==> src/rtl/kpn_fire_scheduler_pkg.sv <==
// Shared definitions for the KPN firing controller and its helpers.
// Latency: none (types, constants and elaboration-time functions only).
// Backpressure: not applicable.
package kpn_fire_scheduler_pkg;

  // Scheduler phases: idle, arbitrating, firing pulse, waiting for completion.
  typedef enum logic [1:0] {
    ST_IDLE = 2'd0,
    ST_ARB  = 2'd1,
    ST_FIRE = 2'd2,
    ST_WAIT = 2'd3
  } sched_state_t;

  // Width of the completed-firing counter.
  localparam int FIRE_COUNT_W = 16;

  // Bits needed to hold an index in [0, value-1]; never less than one bit.
  function automatic int clog2(input int value);
    int w;
    w = 1;
    while ((1 << w) < value) begin
      w = w + 1;
    end
    return w;
  endfunction

endpackage

==> src/rtl/kpn_fire_scheduler_rr_arbiter.sv <==
// Combinational round-robin picker: first set request strictly after ptr, with wrap.
// Latency: zero cycles (pure combinational).
// Backpressure: none; grant_valid low when no request is set.
module rr_arbiter
  import kpn_fire_scheduler_pkg::*;
#(
  parameter int NUM_REQ = 4,
  localparam int IDX_W = clog2(NUM_REQ)
) (
  input  logic [NUM_REQ-1:0] eligible,
  input  logic [IDX_W-1:0]   ptr,
  output logic [IDX_W-1:0]   grant_idx,
  output logic               grant_valid
);

  logic [IDX_W-1:0] idx;

  // Walk offsets from farthest to nearest so the nearest eligible index after ptr wins.
  always_comb begin
    grant_idx   = '0;
    grant_valid = 1'b0;
    idx         = '0;
    for (int k = NUM_REQ; k >= 1; k--) begin
      idx = IDX_W'((int'(ptr) + k) % NUM_REQ);
      if (eligible[idx]) begin
        grant_idx   = idx;
        grant_valid = 1'b1;
      end
    end
  end

endmodule

==> src/rtl/kpn_fire_scheduler.sv <==
// Round-robin firing controller for KPN process nodes; one node in flight, with hang and deadlock flags.
// Latency: eligibility seen in an ARB cycle gives proc_fire next cycle; firing period 2 (done in FIRE) or 3+ cycles.
// Backpressure: a node fires only when all its inputs hold tokens and all its outputs have space.
module kpn_fire_scheduler
  import kpn_fire_scheduler_pkg::*;
#(
  parameter int NUM_PROC        = 4,
  parameter int TIMEOUT_CYCLES  = 64,
  parameter int DEADLOCK_CYCLES = 256
) (
  input  logic                       clk,
  input  logic                       reset,
  input  logic                       enable,
  input  logic [NUM_PROC-1:0]        proc_in_avail,
  input  logic [NUM_PROC-1:0]        proc_out_space,
  input  logic [NUM_PROC-1:0]        proc_done,
  output logic [NUM_PROC-1:0]        proc_fire,
  output logic [clog2(NUM_PROC)-1:0] grant_id,
  output logic                       busy,
  output logic                       timeout_err,
  output logic                       deadlock,
  output logic [FIRE_COUNT_W-1:0]    fire_count
);

  localparam int IDX_W = clog2(NUM_PROC);
  localparam int TMR_W = clog2(TIMEOUT_CYCLES + 1);
  localparam int IDL_W = clog2(DEADLOCK_CYCLES + 1);

  localparam logic [IDX_W-1:0] PTR_RESET = IDX_W'(NUM_PROC - 1);
  localparam logic [TMR_W-1:0] TMR_LIMIT = TMR_W'(TIMEOUT_CYCLES);
  localparam logic [IDL_W-1:0] IDL_LIMIT = IDL_W'(DEADLOCK_CYCLES);
  localparam logic [IDL_W-1:0] IDL_LAST  = IDL_W'(DEADLOCK_CYCLES - 1);

  sched_state_t state, state_nxt;

  logic [NUM_PROC-1:0] eligible;
  logic [NUM_PROC-1:0] fire_vec;
  logic [IDX_W-1:0]    ptr;
  logic [IDX_W-1:0]    arb_idx;
  logic                arb_valid;
  logic [TMR_W-1:0]    timer;
  logic [IDL_W-1:0]    idle_cnt;
  logic                done_granted;
  logic                do_grant;
  logic                do_complete;
  logic                do_timeout;
  logic                do_idle;

  assign eligible     = proc_in_avail & proc_out_space;
  // Only the granted node's done bit means anything; all others are ignored.
  assign done_granted = proc_done[grant_id];

  rr_arbiter #(
    .NUM_REQ(NUM_PROC)
  ) u_rr_arbiter (
    .eligible   (eligible),
    .ptr        (ptr),
    .grant_idx  (arb_idx),
    .grant_valid(arb_valid)
  );

  // State register.
  always_ff @(posedge clk or posedge reset) begin
    if (reset) begin
      state <= ST_IDLE;
    end else begin
      state <= state_nxt;
    end
  end

  // Next-state decode plus single-cycle event strobes consumed by the datapath registers.
  always_comb begin
    state_nxt   = state;
    do_grant    = 1'b0;
    do_complete = 1'b0;
    do_timeout  = 1'b0;
    do_idle     = 1'b0;
    unique case (state)
      ST_IDLE: begin
        if (enable) state_nxt = ST_ARB;
      end
      ST_ARB: begin
        if (!enable) begin
          state_nxt = ST_IDLE;
        end else if (arb_valid) begin
          state_nxt = ST_FIRE;
          do_grant  = 1'b1;
        end else begin
          do_idle = 1'b1;
        end
      end
      ST_FIRE: begin
        // A node may finish within its fire cycle; treat that as a normal completion.
        if (done_granted) begin
          state_nxt   = ST_ARB;
          do_complete = 1'b1;
        end else begin
          state_nxt = ST_WAIT;
        end
      end
      ST_WAIT: begin
        // Done wins over timeout when both land on the same cycle.
        if (done_granted) begin
          state_nxt   = ST_ARB;
          do_complete = 1'b1;
        end else if (timer == TMR_LIMIT) begin
          state_nxt  = ST_ARB;
          do_timeout = 1'b1;
        end
      end
      default: state_nxt = ST_IDLE;
    endcase
  end

  // One-hot decode of the arbiter's pick.
  always_comb begin
    fire_vec          = '0;
    fire_vec[arb_idx] = 1'b1;
  end

  // Registered fire pulse, busy flag and last-granted index.
  always_ff @(posedge clk or posedge reset) begin
    if (reset) begin
      proc_fire <= '0;
      busy      <= 1'b0;
      grant_id  <= '0;
    end else begin
      proc_fire <= do_grant ? fire_vec : '0;
      busy      <= (state_nxt == ST_FIRE) || (state_nxt == ST_WAIT);
      if (do_grant) grant_id <= arb_idx;
    end
  end

  // Round-robin pointer advances to the node that just finished or hung; firing timer starts at 1 in FIRE.
  always_ff @(posedge clk or posedge reset) begin
    if (reset) begin
      ptr   <= PTR_RESET;
      timer <= '0;
    end else begin
      if (do_complete || do_timeout) ptr <= grant_id;
      if (do_grant) begin
        timer <= TMR_W'(1);
      end else if ((state == ST_FIRE) || (state == ST_WAIT)) begin
        timer <= timer + 1'b1;
      end
    end
  end

  // Saturating completion counter and sticky hung-node flag.
  always_ff @(posedge clk or posedge reset) begin
    if (reset) begin
      fire_count  <= '0;
      timeout_err <= 1'b0;
    end else begin
      if (do_complete && (fire_count != {FIRE_COUNT_W{1'b1}})) begin
        fire_count <= fire_count + 1'b1;
      end
      if (do_timeout) timeout_err <= 1'b1;
    end
  end

  // Consecutive no-eligible ARB cycles; saturates at the limit and raises deadlock until a grant or IDLE.
  always_ff @(posedge clk or posedge reset) begin
    if (reset) begin
      idle_cnt <= '0;
      deadlock <= 1'b0;
    end else if ((state == ST_IDLE) || do_grant) begin
      idle_cnt <= '0;
      deadlock <= 1'b0;
    end else if (do_idle) begin
      if (idle_cnt != IDL_LIMIT) idle_cnt <= idle_cnt + 1'b1;
      if (idle_cnt >= IDL_LAST) deadlock <= 1'b1;
    end
  end

endmodule
==> config.mk <==
export PLATFORM = ihp-sg13g2
export DESIGN_NAME = kpn_fire_scheduler
export DESIGN_NICKNAME = d
export VERILOG_FILES = /design/src/rtl/kpn_fire_scheduler_pkg.sv /design/src/rtl/kpn_fire_scheduler_rr_arbiter.sv /design/src/rtl/kpn_fire_scheduler.sv
export SDC_FILE = /design/constraint.sdc
export NUM_CORES = 1
export LEC_CHECK = 0
export BUFFER_PORTS_ARGS = -buffer_cell sg13g2_buf_2
export CORE_UTILIZATION = 50
export DETAILED_ROUTE_END_ITERATION = 16
export PLACE_DENSITY = 0.85
export SLEW_MARGIN = 25
export SYNTH_ARGS = -nofsm -noshare
export SYNTH_HDL_FRONTEND = slang
export SYNTH_SLANG_ARGS = --single-unit
export TNS_END_PERCENT = 1
==> constraint.sdc <==
create_clock -name clk -period 1.75 [get_ports clk]
set_input_delay 0.2625 -clock clk [delete_from_list [all_inputs] [get_ports clk]]
set_output_delay 0.2625 -clock clk [all_outputs]
set_load 0.01 [all_outputs]
==> impl_summary.md, run 1 <==
Outcome
The flow ran to the end, and the final reports show no timing, DRC or antenna violations.

Floorplan
The initialized floorplan defines 22 standard-cell rows. The boundary pin count is 40. The floorplan step set the die height to 123 µm. The effective utilization at floorplan is 0.533. The tap cell count is 0. Measured along the x axis, the die boundary spans 123 µm. The full die area is between 0.015 and 0.02 mm². The area of the core is 0.00726 mm².

CTS
The count of hold-fix buffers inserted at cts is 0. TritonCTS built the clock tree. The H-tree was split into 3 levels. The later pin in the worst-skew pair is clocked with a latency of around 0.23 ns. The number of buffers inserted by post-CTS setup repair is 0. Buffers inserted during clock tree synthesis total 9. After clock tree synthesis, the clock-pin slew on the worst setup and hold paths is 0.04 ns.

After clock tree synthesis, the repair step resized 0 gates. The clock passes through at most 2 buffers. The tree built by TritonCTS fans out to 44 sinks. The clock root buffer master is sg13g2_buf_4.

Logic synthesis
Of the post-synthesis cell area, the dominant cell type holds 0.557. The largest area contributor in the netlist is sg13g2_dfrbpq_1. Ranked by total cell area, the synthesized netlist is headed by sg13g2_dfrbpq_1 (56%), sg13g2_xor2_1 (6.0%), sg13g2_nor2_1 (4.7%). The unique cell type count in the Yosys netlist is 30.

For this run, the number of Yosys warnings is 1. The total nets after synthesis is 228. The most frequently used flop master after synthesis is sg13g2_dfrbpq_1. The mapped netlist covers 0.00387 mm². The cell count after synthesis came out at 213. The register area share after synthesis is 0.557. The count of state elements after synthesis is 44. The per-instance average area after synthesis is 18.2 µm².

Timing
The max-fanout violation count is 0. The maximum clock frequency is roughly 0.73 GHz. For the pin with the worst max-slew slack, the measured transition is 0.294 ns. The clock skew after layout is slightly above 0.002 ns. Headroom to the max-slew limit came out at 0.883.

The hold violation total from the final report is 0. Setup violations remaining at the end of the flow were counted as 0. The clock period could shrink to 1.37 ns. The final clock period utilization by the worst path is 0.781. The sum of negative setup slack is 0 ns. Setup repair after global routing left no endpoint under its margin.

The max-slew violation count came to 0.

Route
The total via count after detailed routing is 1555. The number of design-rule violations left by the first detailed-router iteration is 74. The routed wirelength normalized by instance count is 21.5 µm. The sum of routed wire length over all layers is 5.84 mm. The remaining number of nets flagged by the antenna check after routing is 0. Dividing the detail-routed via count by the number of cells gives 5.74. The number of DRC violations after detailed routing is 0.

For this run, the detailed router's first-pass iteration total came to 4.

Setup path
The critical path goes through mux4_1, nand4_1, or4_1, nor2_1, xnor2_1. The slowest stage of the critical path belongs to the cell sg13g2_or4_1. The critical path data arrival time is ~1.5 ns. The number of cells on the worst reg-to-reg path is 5. STA classifies the critical path endpoint as a register.

At the worst endpoint, the required time is 1.86 ns. The kind of critical path is register to register. The highest net fanout along the worst path is 7. The worst setup path is launched from a register. On the worst path, the slowest cell contributes a delay of 0.32 ns.

Worst hold path
The cell depth of the worst min-delay path is 1. The worst hold path belongs to the class register to register.

Global routing
The global route total overflow is 0. The initial antenna violation count is 0. Entering global routing, the biggest net connects 9 pins. The via count of the first global-routing pass came to 1586. The first global-routing pass estimated 9.38 mm of wire. Across every metal layer, demand over resource in global routing totals 0.0546.

Placement
Counting tap cells, the placed design contains a total of 258 instances. Detailed placement ended at an HPWL of approximately 4.5 mm. At the end of routability-driven placement, the weighted congestion stood at 0.497. The count of input and output buffers is 39.

Pwr
The cell leakage power is 0.201 µW. The fraction of power consumed by combinational cells is 0.183. Cell internal power was estimated by the tool at slightly above 2000 µW. Of the total power, the share spent switching nets is 0.224. The share of total power dissipated in sequential elements is 0.658. For this design the ratio of total power to cell area is 597 mW/mm².

VDD sags by at most 5.33 mV. The share of total power dissipated in the clock network is 0.160. In this run the power spent charging and discharging nets is 590 µW.

Flow run
The reported max-cap violation count is 0.

Layout
After the last flow step, the layout net total stands at 284. The layout has 371 filler cells. The number of inserted diodes is 0. The layout cell share with drive strength beyond 1 is 0.188. The area overhead of the layout relative to synthesis is 14.0%.

The count of cells in the finished layout, fillers not included, comes to 271.
## worst max-delay path, delay by kind of cell, from the launching register on
| family | cells | cell delay [ns] |
|---|---|---|
| AND/OR/NAND/NOR | 3 | 0.66 |
| multiplexers | 1 | 0.27 |
| flip-flops | 1 | 0.21 |
| XOR/XNOR | 1 | 0.10 |
## registers in the layout, summed over array words and instances (netlist names)
name and cells:
deadlock 1, grant_id 2, timer 7, proc_fire 4, idle_cnt 9, state 1, timeout_err 1, ptr 2
fire_count 16, busy 1
## metal layers
metal / global-route usage / up-vias / wire length (µm)
Metal2: 0.138 / 665 / 3390
Metal3: 0.0864 / 12 / 2420
Metal5: 0 / - / 3
Metal1: - / 876 / -
Metal4: 0 / 2 / 28
## kinds of logic (layout without fill, tap and decap cells)
| family | Yosys count | in the layout | share of synthesized area |
|---|---|---|---|
| DFF | 44 | 44 | 0.557 |
| and+or+nand+nor | 96 | 96 | 0.232 |
| xor gates and xnor gates | 26 | 26 | 0.0975 |
| AOI/OAI and AO/OA | 24 | 24 | 0.0618 |
| buffers and inverters | 20 | 78 | 0.0323 |
| muxes | 3 | 3 | 0.0197 |
## Yosys cell counts (3+ instances only)
master,instances
sg13g2_nor4_1,4
sg13g2_and3_1,3
sg13g2_and4_1,5
sg13g2_xnor2_1,10
sg13g2_a21oi_1,5
sg13g2_nand2_1,14
sg13g2_dfrbpq_1,44
sg13g2_a22oi_1,4
sg13g2_inv_1,16
sg13g2_a21o_1,4
sg13g2_and2_1,5
sg13g2_nand2b_1,4
sg13g2_nor2_1,25
sg13g2_nor2b_1,7
sg13g2_nand4_1,7
sg13g2_nand3_1,9
sg13g2_o21ai_1,11
sg13g2_nor3_1,4
sg13g2_xor2_1,16
## power groups by stage
| stage | clock [µW] | sequential (µW) | combinational, µW |
|---|---|---|---|
| after detailed placement | 0 | 1750 | 486 |
| after global placement | 0 | 1750 | 475 |
| after CTS | 425 | 1740 | 489 |
| after global routing | 465 | 1760 | 533 |
| after floorplan | 0 | 1740 | 311 |
| final | 420 | 1730 | 482 |
## final timing paths
check / slack, ns / startpoint / end
max: 0.38 / grant_id[0] / fire_count[9]
min reg2reg: 0.29 / timeout_err / timeout_err
min: 0.29 / timeout_err / timeout_err
min in group asynchronous: 0.36 / reset / idle_cnt[1]
max reg2reg: 0.38 / grant_id[0] / fire_count[9]
max in group asynchronous: 0.89 / reset / fire_count[10]
## layout make-up
type | instances | area [µm²] | area share
inverter | 16 | 87.1 | 0.0197
multi-input combinational | 149 | 1590 | 0.361
clock buffer | 9 | 131 | 0.0296
clock inverter | 4 | 21.8 | 0.00493
timing repair buffer | 49 | 426 | 0.0966
sequential | 44 | 2160 | 0.488
## through the flow
step	total power, µW	hold slack (ns)	area (µm²)	utilization	setup slack [ns]
5_1_grt	2760	0.303	4410	0.607	0.259
6_report	2630	0.288	4410	0.607	0.383
2_1_floorplan	2050	0.282	3870	-	0.512
3_3_place_gp	2220	0.280	4260	0.586	0.367
3_5_place_dp	2240	0.276	4260	0.586	0.354
4_1_cts	2650	0.289	4410	0.607	0.382
## cells in the final DEF, fill, tap and decap left out, drive strengths merged, types with 6 or more instances in the layout
master / count
inv: 20
o21ai: 11
xnor2: 10
dfrbpq: 44
nand2: 14
xor2: 16
nand3: 9
nor2b: 7
nand4: 7
nor2: 25
nor3: 6
buf: 58
Note: power is estimated with default switching activity, not from simulation.
==> inputs of run 2 (changes only) <==
Settings changed: PLACE_DENSITY 0.85 to 0.88.
Clock period 1.75 ns to 1.22 ns, I/O delays scaled along.
==> run 2 against run 1 <==
Net effect:
- cell count is 6.3% higher
- register-to-register slack got worse by 0.35 ns
- sequential cell count did not move
- global-route usage grew 0.53 points
- clock-buffer cell count stayed put
- power grew 47%
- via count increased by 9.3%
- sequential share of layout area down 1.7 points
- utilization rose by 2.2 points
==> impl_summary.md, run 2 (synthesized netlist as in run 1, its figures left out) <==
Global routing
The global route total overflow is 0 (unchanged). The global router's overall resource usage is 0.0599 (+0.00527). The wire length of the first global-routing pass is 10.3 mm (+9.6%). The initial antenna violation count is 0 (unchanged). The via count of the first global-routing pass is 1683 (+6.1%). The pin count of the biggest net entering global routing is 9 (unchanged).

Setup path
STA classifies the critical path startpoint as a register. The number of cells on the worst reg-to-reg path was 6 (+1). The highest net fanout along the worst path is 7 (unchanged). The worst reg-to-reg setup slack is 0.04 ns (-0.35 ns).

The worst endpoint required time is 1.32 ns (-0.54 ns). The type of destination of the critical path is a register. The critical path data arrival time is 1.29 ns (-0.19 ns). The worst setup path is of the register to register kind.

Placement
The count of input and output buffers came to 39 (unchanged). The final weighted congestion in routability-driven placement is 0.490 (-1.4%). The total instance count after detailed placement is 275 (+6.6%). The post-DP HPWL was 4.99 mm (+10%).

Route
The remaining number of nets flagged by the antenna check after routing is 0 (unchanged). The total via count after detailed routing came to 1700 (+9.3%). The iteration count of the initial detailed-routing pass came to 4 (unchanged).

The routed wirelength normalized by instance count is 22.1 µm (+2.4%). The per-cell via count in the routed design is 5.90 (+2.9%). The sum of routed wire length over all layers is 6.35 mm (+8.8%). The number of DRC violations after detailed routing came to 0 (unchanged). The number of design-rule violations left by the first detailed-router iteration is 94 (+27%).

Layout
The total of fill cells in the finished design is 372 (+0.27%). The largest registers in the layout are fire_count: 16 flops, idle_cnt: 9 flops, timer: 7 flops. The multi-input gate area in the final layout is 0.00160 mm² (+0.68%). The leading cell type in the layout, fill and taps excluded is sg13g2_dfrbpq_1.

The number of inserted diodes was 0 (unchanged). The flip-flop count of the largest register after layout was 16 (unchanged). The area growth from synthesis to layout is 18.1%. The area of all sequential standard cells is 0.00216 mm² (unchanged). The layout cell share with drive strength beyond 1 is 0.194 (+0.00625). fire_count holds more flip-flops than any other register.

The top cell types in the final layout, fill and taps aside, are sg13g2_dfrbpq_1 (44), sg13g2_buf_2 (41), sg13g2_nor2_1 (25). The layout net count is 301 (+6.0%). The number of non-filler instances in the completed layout is 288 (+6.3%).

Floorplan
The effective utilization at floorplan was 0.533 (unchanged). The tap cell count is 0 (unchanged). The area of the core came to 0.00726 mm² (unchanged).

The full die area is 0.0151 mm² (unchanged). The boundary pin count was 40 (unchanged). The width of the die is 123 µm (unchanged). The standard-cell row count is 22 (unchanged). The die boundary height is 123 µm (unchanged).

Timing
The actual transition at the worst max-transition pin is 0.260 ns (-0.0334 ns). The max-fanout violation count is 0 (unchanged). The maximum clock frequency is 0.845 GHz (+16%). The relative slew slack is 0.896 (+0.0133).

The clock period minus final worst setup slack is 1.18 ns (-0.184 ns). The max-slew violation count came to 0 (unchanged). The final clock period utilization by the worst path is 0.970 (+0.189).

Setup repair after global routing could not meet its margin everywhere. The clock skew after layout is 0.00608 ns (+0.00404 ns). The final number of setup-violating endpoints was 0 (unchanged). The hold violation total from the final report is 0 (unchanged). The sum of negative setup slack is 0 ns (unchanged).

Outcome
The flow ran to the end, and the final reports show no timing, DRC or antenna violations.

CTS
The clock sink count is 44 (unchanged). The insertion delay to the later sink of the worst-skew pair came to 0.23 ns (about the same). In this run the clock root is driven by a sg13g2_buf_4. The total CTS buffers came to 9 (unchanged). The largest buffer count on any clock path came to 2 (unchanged). The CTS tree is done. The clock-pin transition on the worst setup and hold timing paths is 0.05 ns (about the same). The H-tree depth is 3 (unchanged). The number of buffers inserted by post-CTS setup repair is 0 (unchanged).

Pwr
The cell leakage power is 0.191 µW (-4.9%). The post-route total power is 3870 µW (+47%). The worst voltage drop across the vdd grid is 7.31 mV (+37%). The power density normalized to cell area is 845 mW/mm² (+42%).

Flow run
The reported max-cap violation count is 0 (unchanged).

Worst hold path
The cell depth of the worst min-delay path came to 3 (+2). The path class of the tightest hold or removal check is primary input to register.
## run 2: where the power goes
| group | switching, µW | internal [µW] | total (µW) |
|---|---|---|---|
| sequential | 150 | 2310 | 2460 |
| clock | 314 | 281 | 595 |
| combinational | 423 | 391 | 814 |
## run 2: final cells by class
cell class,count,area share
Sequential cell,44,0.471
Multi-Input combinational cell,149,0.350
Timing Repair Buffer,66,0.126
Clock buffer,9,0.0286
Inverter,16,0.0190
Clock inverter,4,0.00476
## run 2: critical path, stage by stage (launching register included)
cell and delay (ns):
sg13g2_dfrbpq_1 0.19, sg13g2_mux4_1 0.24, sg13g2_nand4_1 0.14, sg13g2_or4_1 0.19, sg13g2_buf_4 0.10, sg13g2_nor3_2 0.08
sg13g2_xor2_1 0.11
## run 2: metrics by stage
step                      instance area, µm²  hold WS, ns   util  setup WS, ns
after global routing                    4570        0.240  0.630       -0.0363
final                                   4570        0.243  0.630        0.0371
after global placement                  4410        0.278  0.607        0.0520
after CTS                               4560        0.233  0.628        0.0339
after floorplan                         3870        0.282      -       0.00879
after detailed placement                4410        0.282  0.607        0.0256
## run 2: timing repair
item | 4_1_cts | 5_1_grt
setup endpoints to repair | 0 | 7
hold buffers | 0 | 0
gates resized for setup | 0 | 1
## run 2: final timing paths
| path | startpoint | endpoint |
|---|---|---|
| max | grant_id[0] | fire_count[10] |
| max reg2reg | grant_id[0] | fire_count[10] |
| min in group asynchronous | reset | state[0] |
| min reg2reg | timeout_err | timeout_err |
| max in group asynchronous | reset | fire_count[10] |
| min | enable | state[0] |
## run 2: metal layers
metal / wire length [µm] / GRT usage / vias to the layer above
Metal1: - / - / 911
Metal2: 3890 / 0.175 / 748
Metal3: 2310 / 0.0769 / 41
Metal4: 158 / 0 / 0
Metal5: 0 / 0 / -
==> inputs of run 3 (changes only) <==
Settings changed: PLACE_DENSITY 0.88 to 0.77, SKIP_LAST_GASP set to 1.
==> run 3 against run 2 <==
Net effect:
- hold slack improved by 0.0087 ns
- utilization shrank 0.25 points
- power shrank 1.1%
- cell count is 0.35% lower
- via count is 5.0% lower
- clock power fell by 3%
- sequential share of layout area rose by 0.23 points
- clock-buffer cell count unchanged
- first-iteration DRC count down 47%
- setup slack got worse by 0.015 ns
- global-route usage decreased by 0.33 points
- critical path type unchanged
- largest cell class unchanged
==> impl_summary.md, run 3 (synthesized netlist as in run 1, its figures left out) <==
Route
The routed wirelength normalized by instance count is 20.6 µm (-6.5%). The sum of routed wire length over all layers is 5.92 mm (-6.8%). The number of design-rule violations left by the first detailed-router iteration is 50 (-47%). The remaining number of nets flagged by the antenna check after routing is 0 (unchanged). The per-cell via count in the routed design came to 5.63 (-4.7%).

The number of DRC violations after detailed routing came to 0 (unchanged). The iteration count of the initial detailed-routing pass is 4 (unchanged). The total via count after detailed routing was 1615 (-5.0%).

Placement
The post-DP HPWL was 4.69 mm (-5.8%). The cell area after placement is 0.00437 mm² (-0.99%). The count of input and output buffers is 39 (unchanged). The final weighted congestion in routability-driven placement is 0.493 (+0.55%).

Timing
The final number of setup-violating endpoints is 0 (unchanged). The max-slew violation count is 0 (unchanged). The maximum clock frequency is 0.835 GHz (-1.3%). Setup repair after global routing could not meet its margin everywhere. The relative slew slack came to 0.888 (-0.00873). The actual transition at the worst max-transition pin was 0.282 ns (+0.0219 ns). The final-layout worst hold slack is 0.252 ns (+0.00869 ns). The clock period minus final worst setup slack was 1.20 ns (+0.0154 ns).

The hold violation total from the final report is 0 (unchanged). The final clock period utilization by the worst path is 0.982 (+0.0126). The sum of negative setup slack is 0 ns (unchanged).

The max-fanout violation count was 0 (unchanged). The clock skew after layout is 0.00701 ns (+0.000933 ns).

Global routing
The wire length of the first global-routing pass is 9.99 mm (-2.9%). The pin count of the biggest net entering global routing is 9 (unchanged). The global route total overflow is 0 (unchanged). The initial antenna violation count came to 0 (unchanged).

The global router's overall resource usage is 0.0566 (-0.00330). The via count of the first global-routing pass is 1684 (+0.059%).

Setup path
The critical path's largest stage delay is 0.30 ns (+0.06 ns). The critical path is of the register to register type. The slowest cell on the critical path is sg13g2_nor4_1. The worst reg-to-reg setup slack is 0.02 ns (-0.02 ns).

The element type at the critical path start is a register. The highest net fanout along the worst path was 3 (-4). The type of destination of the critical path is a register.

The critical path data arrival time is 1.29 ns (about the same). The signal on the critical path passes through mux4_1, buf_1, nand2_1, nor4_1, nor2_1, a21oi_1. The worst endpoint required time was 1.32 ns (about the same).

Outcome
The flow ran to the end, and the final reports show no timing, DRC or antenna violations.

Layout
The register containing the most flip-flops in the final layout is fire_count. The leading cell type in the layout, fill and taps excluded is sg13g2_dfrbpq_1. The flip-flop count of the largest register after layout is 16 (unchanged). The layout cell share with drive strength beyond 1 is 0.199 (+0.00416). The total of fill cells in the finished design came to 368 (-1.1%). The area of all sequential standard cells is 0.00216 mm² (about the same). Relative to the synthesized area, the layout overhead comes to 17.7%.

The final non-filler cell area is 0.00456 mm² (-0.40%). The largest registers in the layout are fire_count: 16 flops, idle_cnt: 9 flops, timer: 7 flops. The layout net count is 300 (-0.33%).

Leaving out fill and tap cells, the most frequent cells in the layout are sg13g2_dfrbpq_1 (43), sg13g2_buf_2 (42), sg13g2_nor2_1 (24). The number of inserted diodes is 0 (unchanged). The multi-input gate area in the final layout is 0.00159 mm² (-0.45%).

Floorplan
The width of the die is 123 µm (unchanged). The die boundary height came to 123 µm (unchanged). The boundary pin count is 40 (unchanged).

The full die area is 0.0151 mm² (unchanged). The standard-cell row count is 22 (unchanged). The effective utilization at floorplan is 0.533 (unchanged). The area of the core is 0.00726 mm² (unchanged). The tap cell count came to 0 (unchanged).

Worst hold path
The worst min-delay path category is primary input to register.

CTS
The clock sink count is 44 (unchanged). The clock root buffer master is sg13g2_buf_4. The CTS tree is done. The insertion delay to the later sink of the worst-skew pair is 0.22 ns (about the same). The largest buffer count on any clock path is 2 (unchanged).

The clock-pin transition on the worst setup and hold timing paths is 0.04 ns (about the same). The total CTS buffers is 9 (unchanged). The H-tree depth is 3 (unchanged).

Pwr
The sequential share of power is 0.647 (+0.011). The power density normalized to cell area is 839 mW/mm² (-0.75%). The switching portion of total power was 0.221 (-0.00868). The cell-internal power is 2980 µW (about the same). The clock network fraction of total power is 0.152 (-0.002). The fraction of power consumed by combinational cells is 0.202 (-0.009). The cell leakage power was 0.193 µW (+1.1%). The worst voltage drop across the vdd grid is 9.89 mV (+35%). The switching power total is 844 µW (-4.9%).

Flow run
The reported max-cap violation count is 0 (unchanged).
-- run 3: power groups by stage --
stage | Sequential (µW) | Clock (µW) | Combinational (µW)
floorplan | 2500 | 0 | 446
global placement | 2490 | 0 | 757
detailed placement | 2490 | 0 | 770
CTS | 2470 | 597 | 774
global route | 2500 | 646 | 868
finish | 2470 | 579 | 771
-- run 3: worst max-delay path, delay by kind of cell (launching register included) --
kind            cells  cell delay, ns
mux                 1            0.23
compound gates      1            0.08
flops               1            0.19
simple gates        3            0.48
buf+inv             1            0.09
-- run 3: repair_timing --
item | in CTS | in global routing
endpoints found under the setup margin | 3 | 8
setup buffers | 1 | 1
resized for setup | 0 | 3
hold buffers | 0 | 0
pin swaps | 2 | 3
-- run 3: layer usage --
metal   global-route usage  share of wire  vias up  wire [µm]
Metal5                   0              0        -          0
Metal4                   0         0.0047        0         28
Metal2               0.147           0.59      697       3490
Metal1                   -              -      905          -
Metal3              0.0871           0.41       13       2400
-- run 3: path summary, 6_finish.rpt --
kind                             startpoint        endpoint  cells past startpoint
worst max register to register  grant_id[0]  fire_count[14]                      6
min in group asynchronous             reset     idle_cnt[6]                      3
max in group asynchronous             reset    proc_fire[1]                      4
worst max-delay path            grant_id[0]  fire_count[14]                      6
worst min register to register  timeout_err     timeout_err                      1
worst min-delay path                 enable        state[0]                      3
-- run 3: stage by stage --
stage	utilization	setup slack [ns]	total power [µW]	std cells
CTS	0.624	0.0153	3840	286
detailed placement	0.601	-0.00847	3260	272
finish	0.627	0.0217	3820	287
global route	0.627	-0.0707	4020	287
floorplan	-	0.00879	2950	213
global placement	0.601	0.0137	3250	272
-- run 3: cell type report --
class / count / share of cell area
Clock buffer: 9 / 0.0287
Clock inverter: 4 / 0.00478
Inverter: 16 / 0.0191
Multi-Input combinational cell: 149 / 0.350
Sequential cell: 44 / 0.474
Timing Repair Buffer: 65 / 0.124
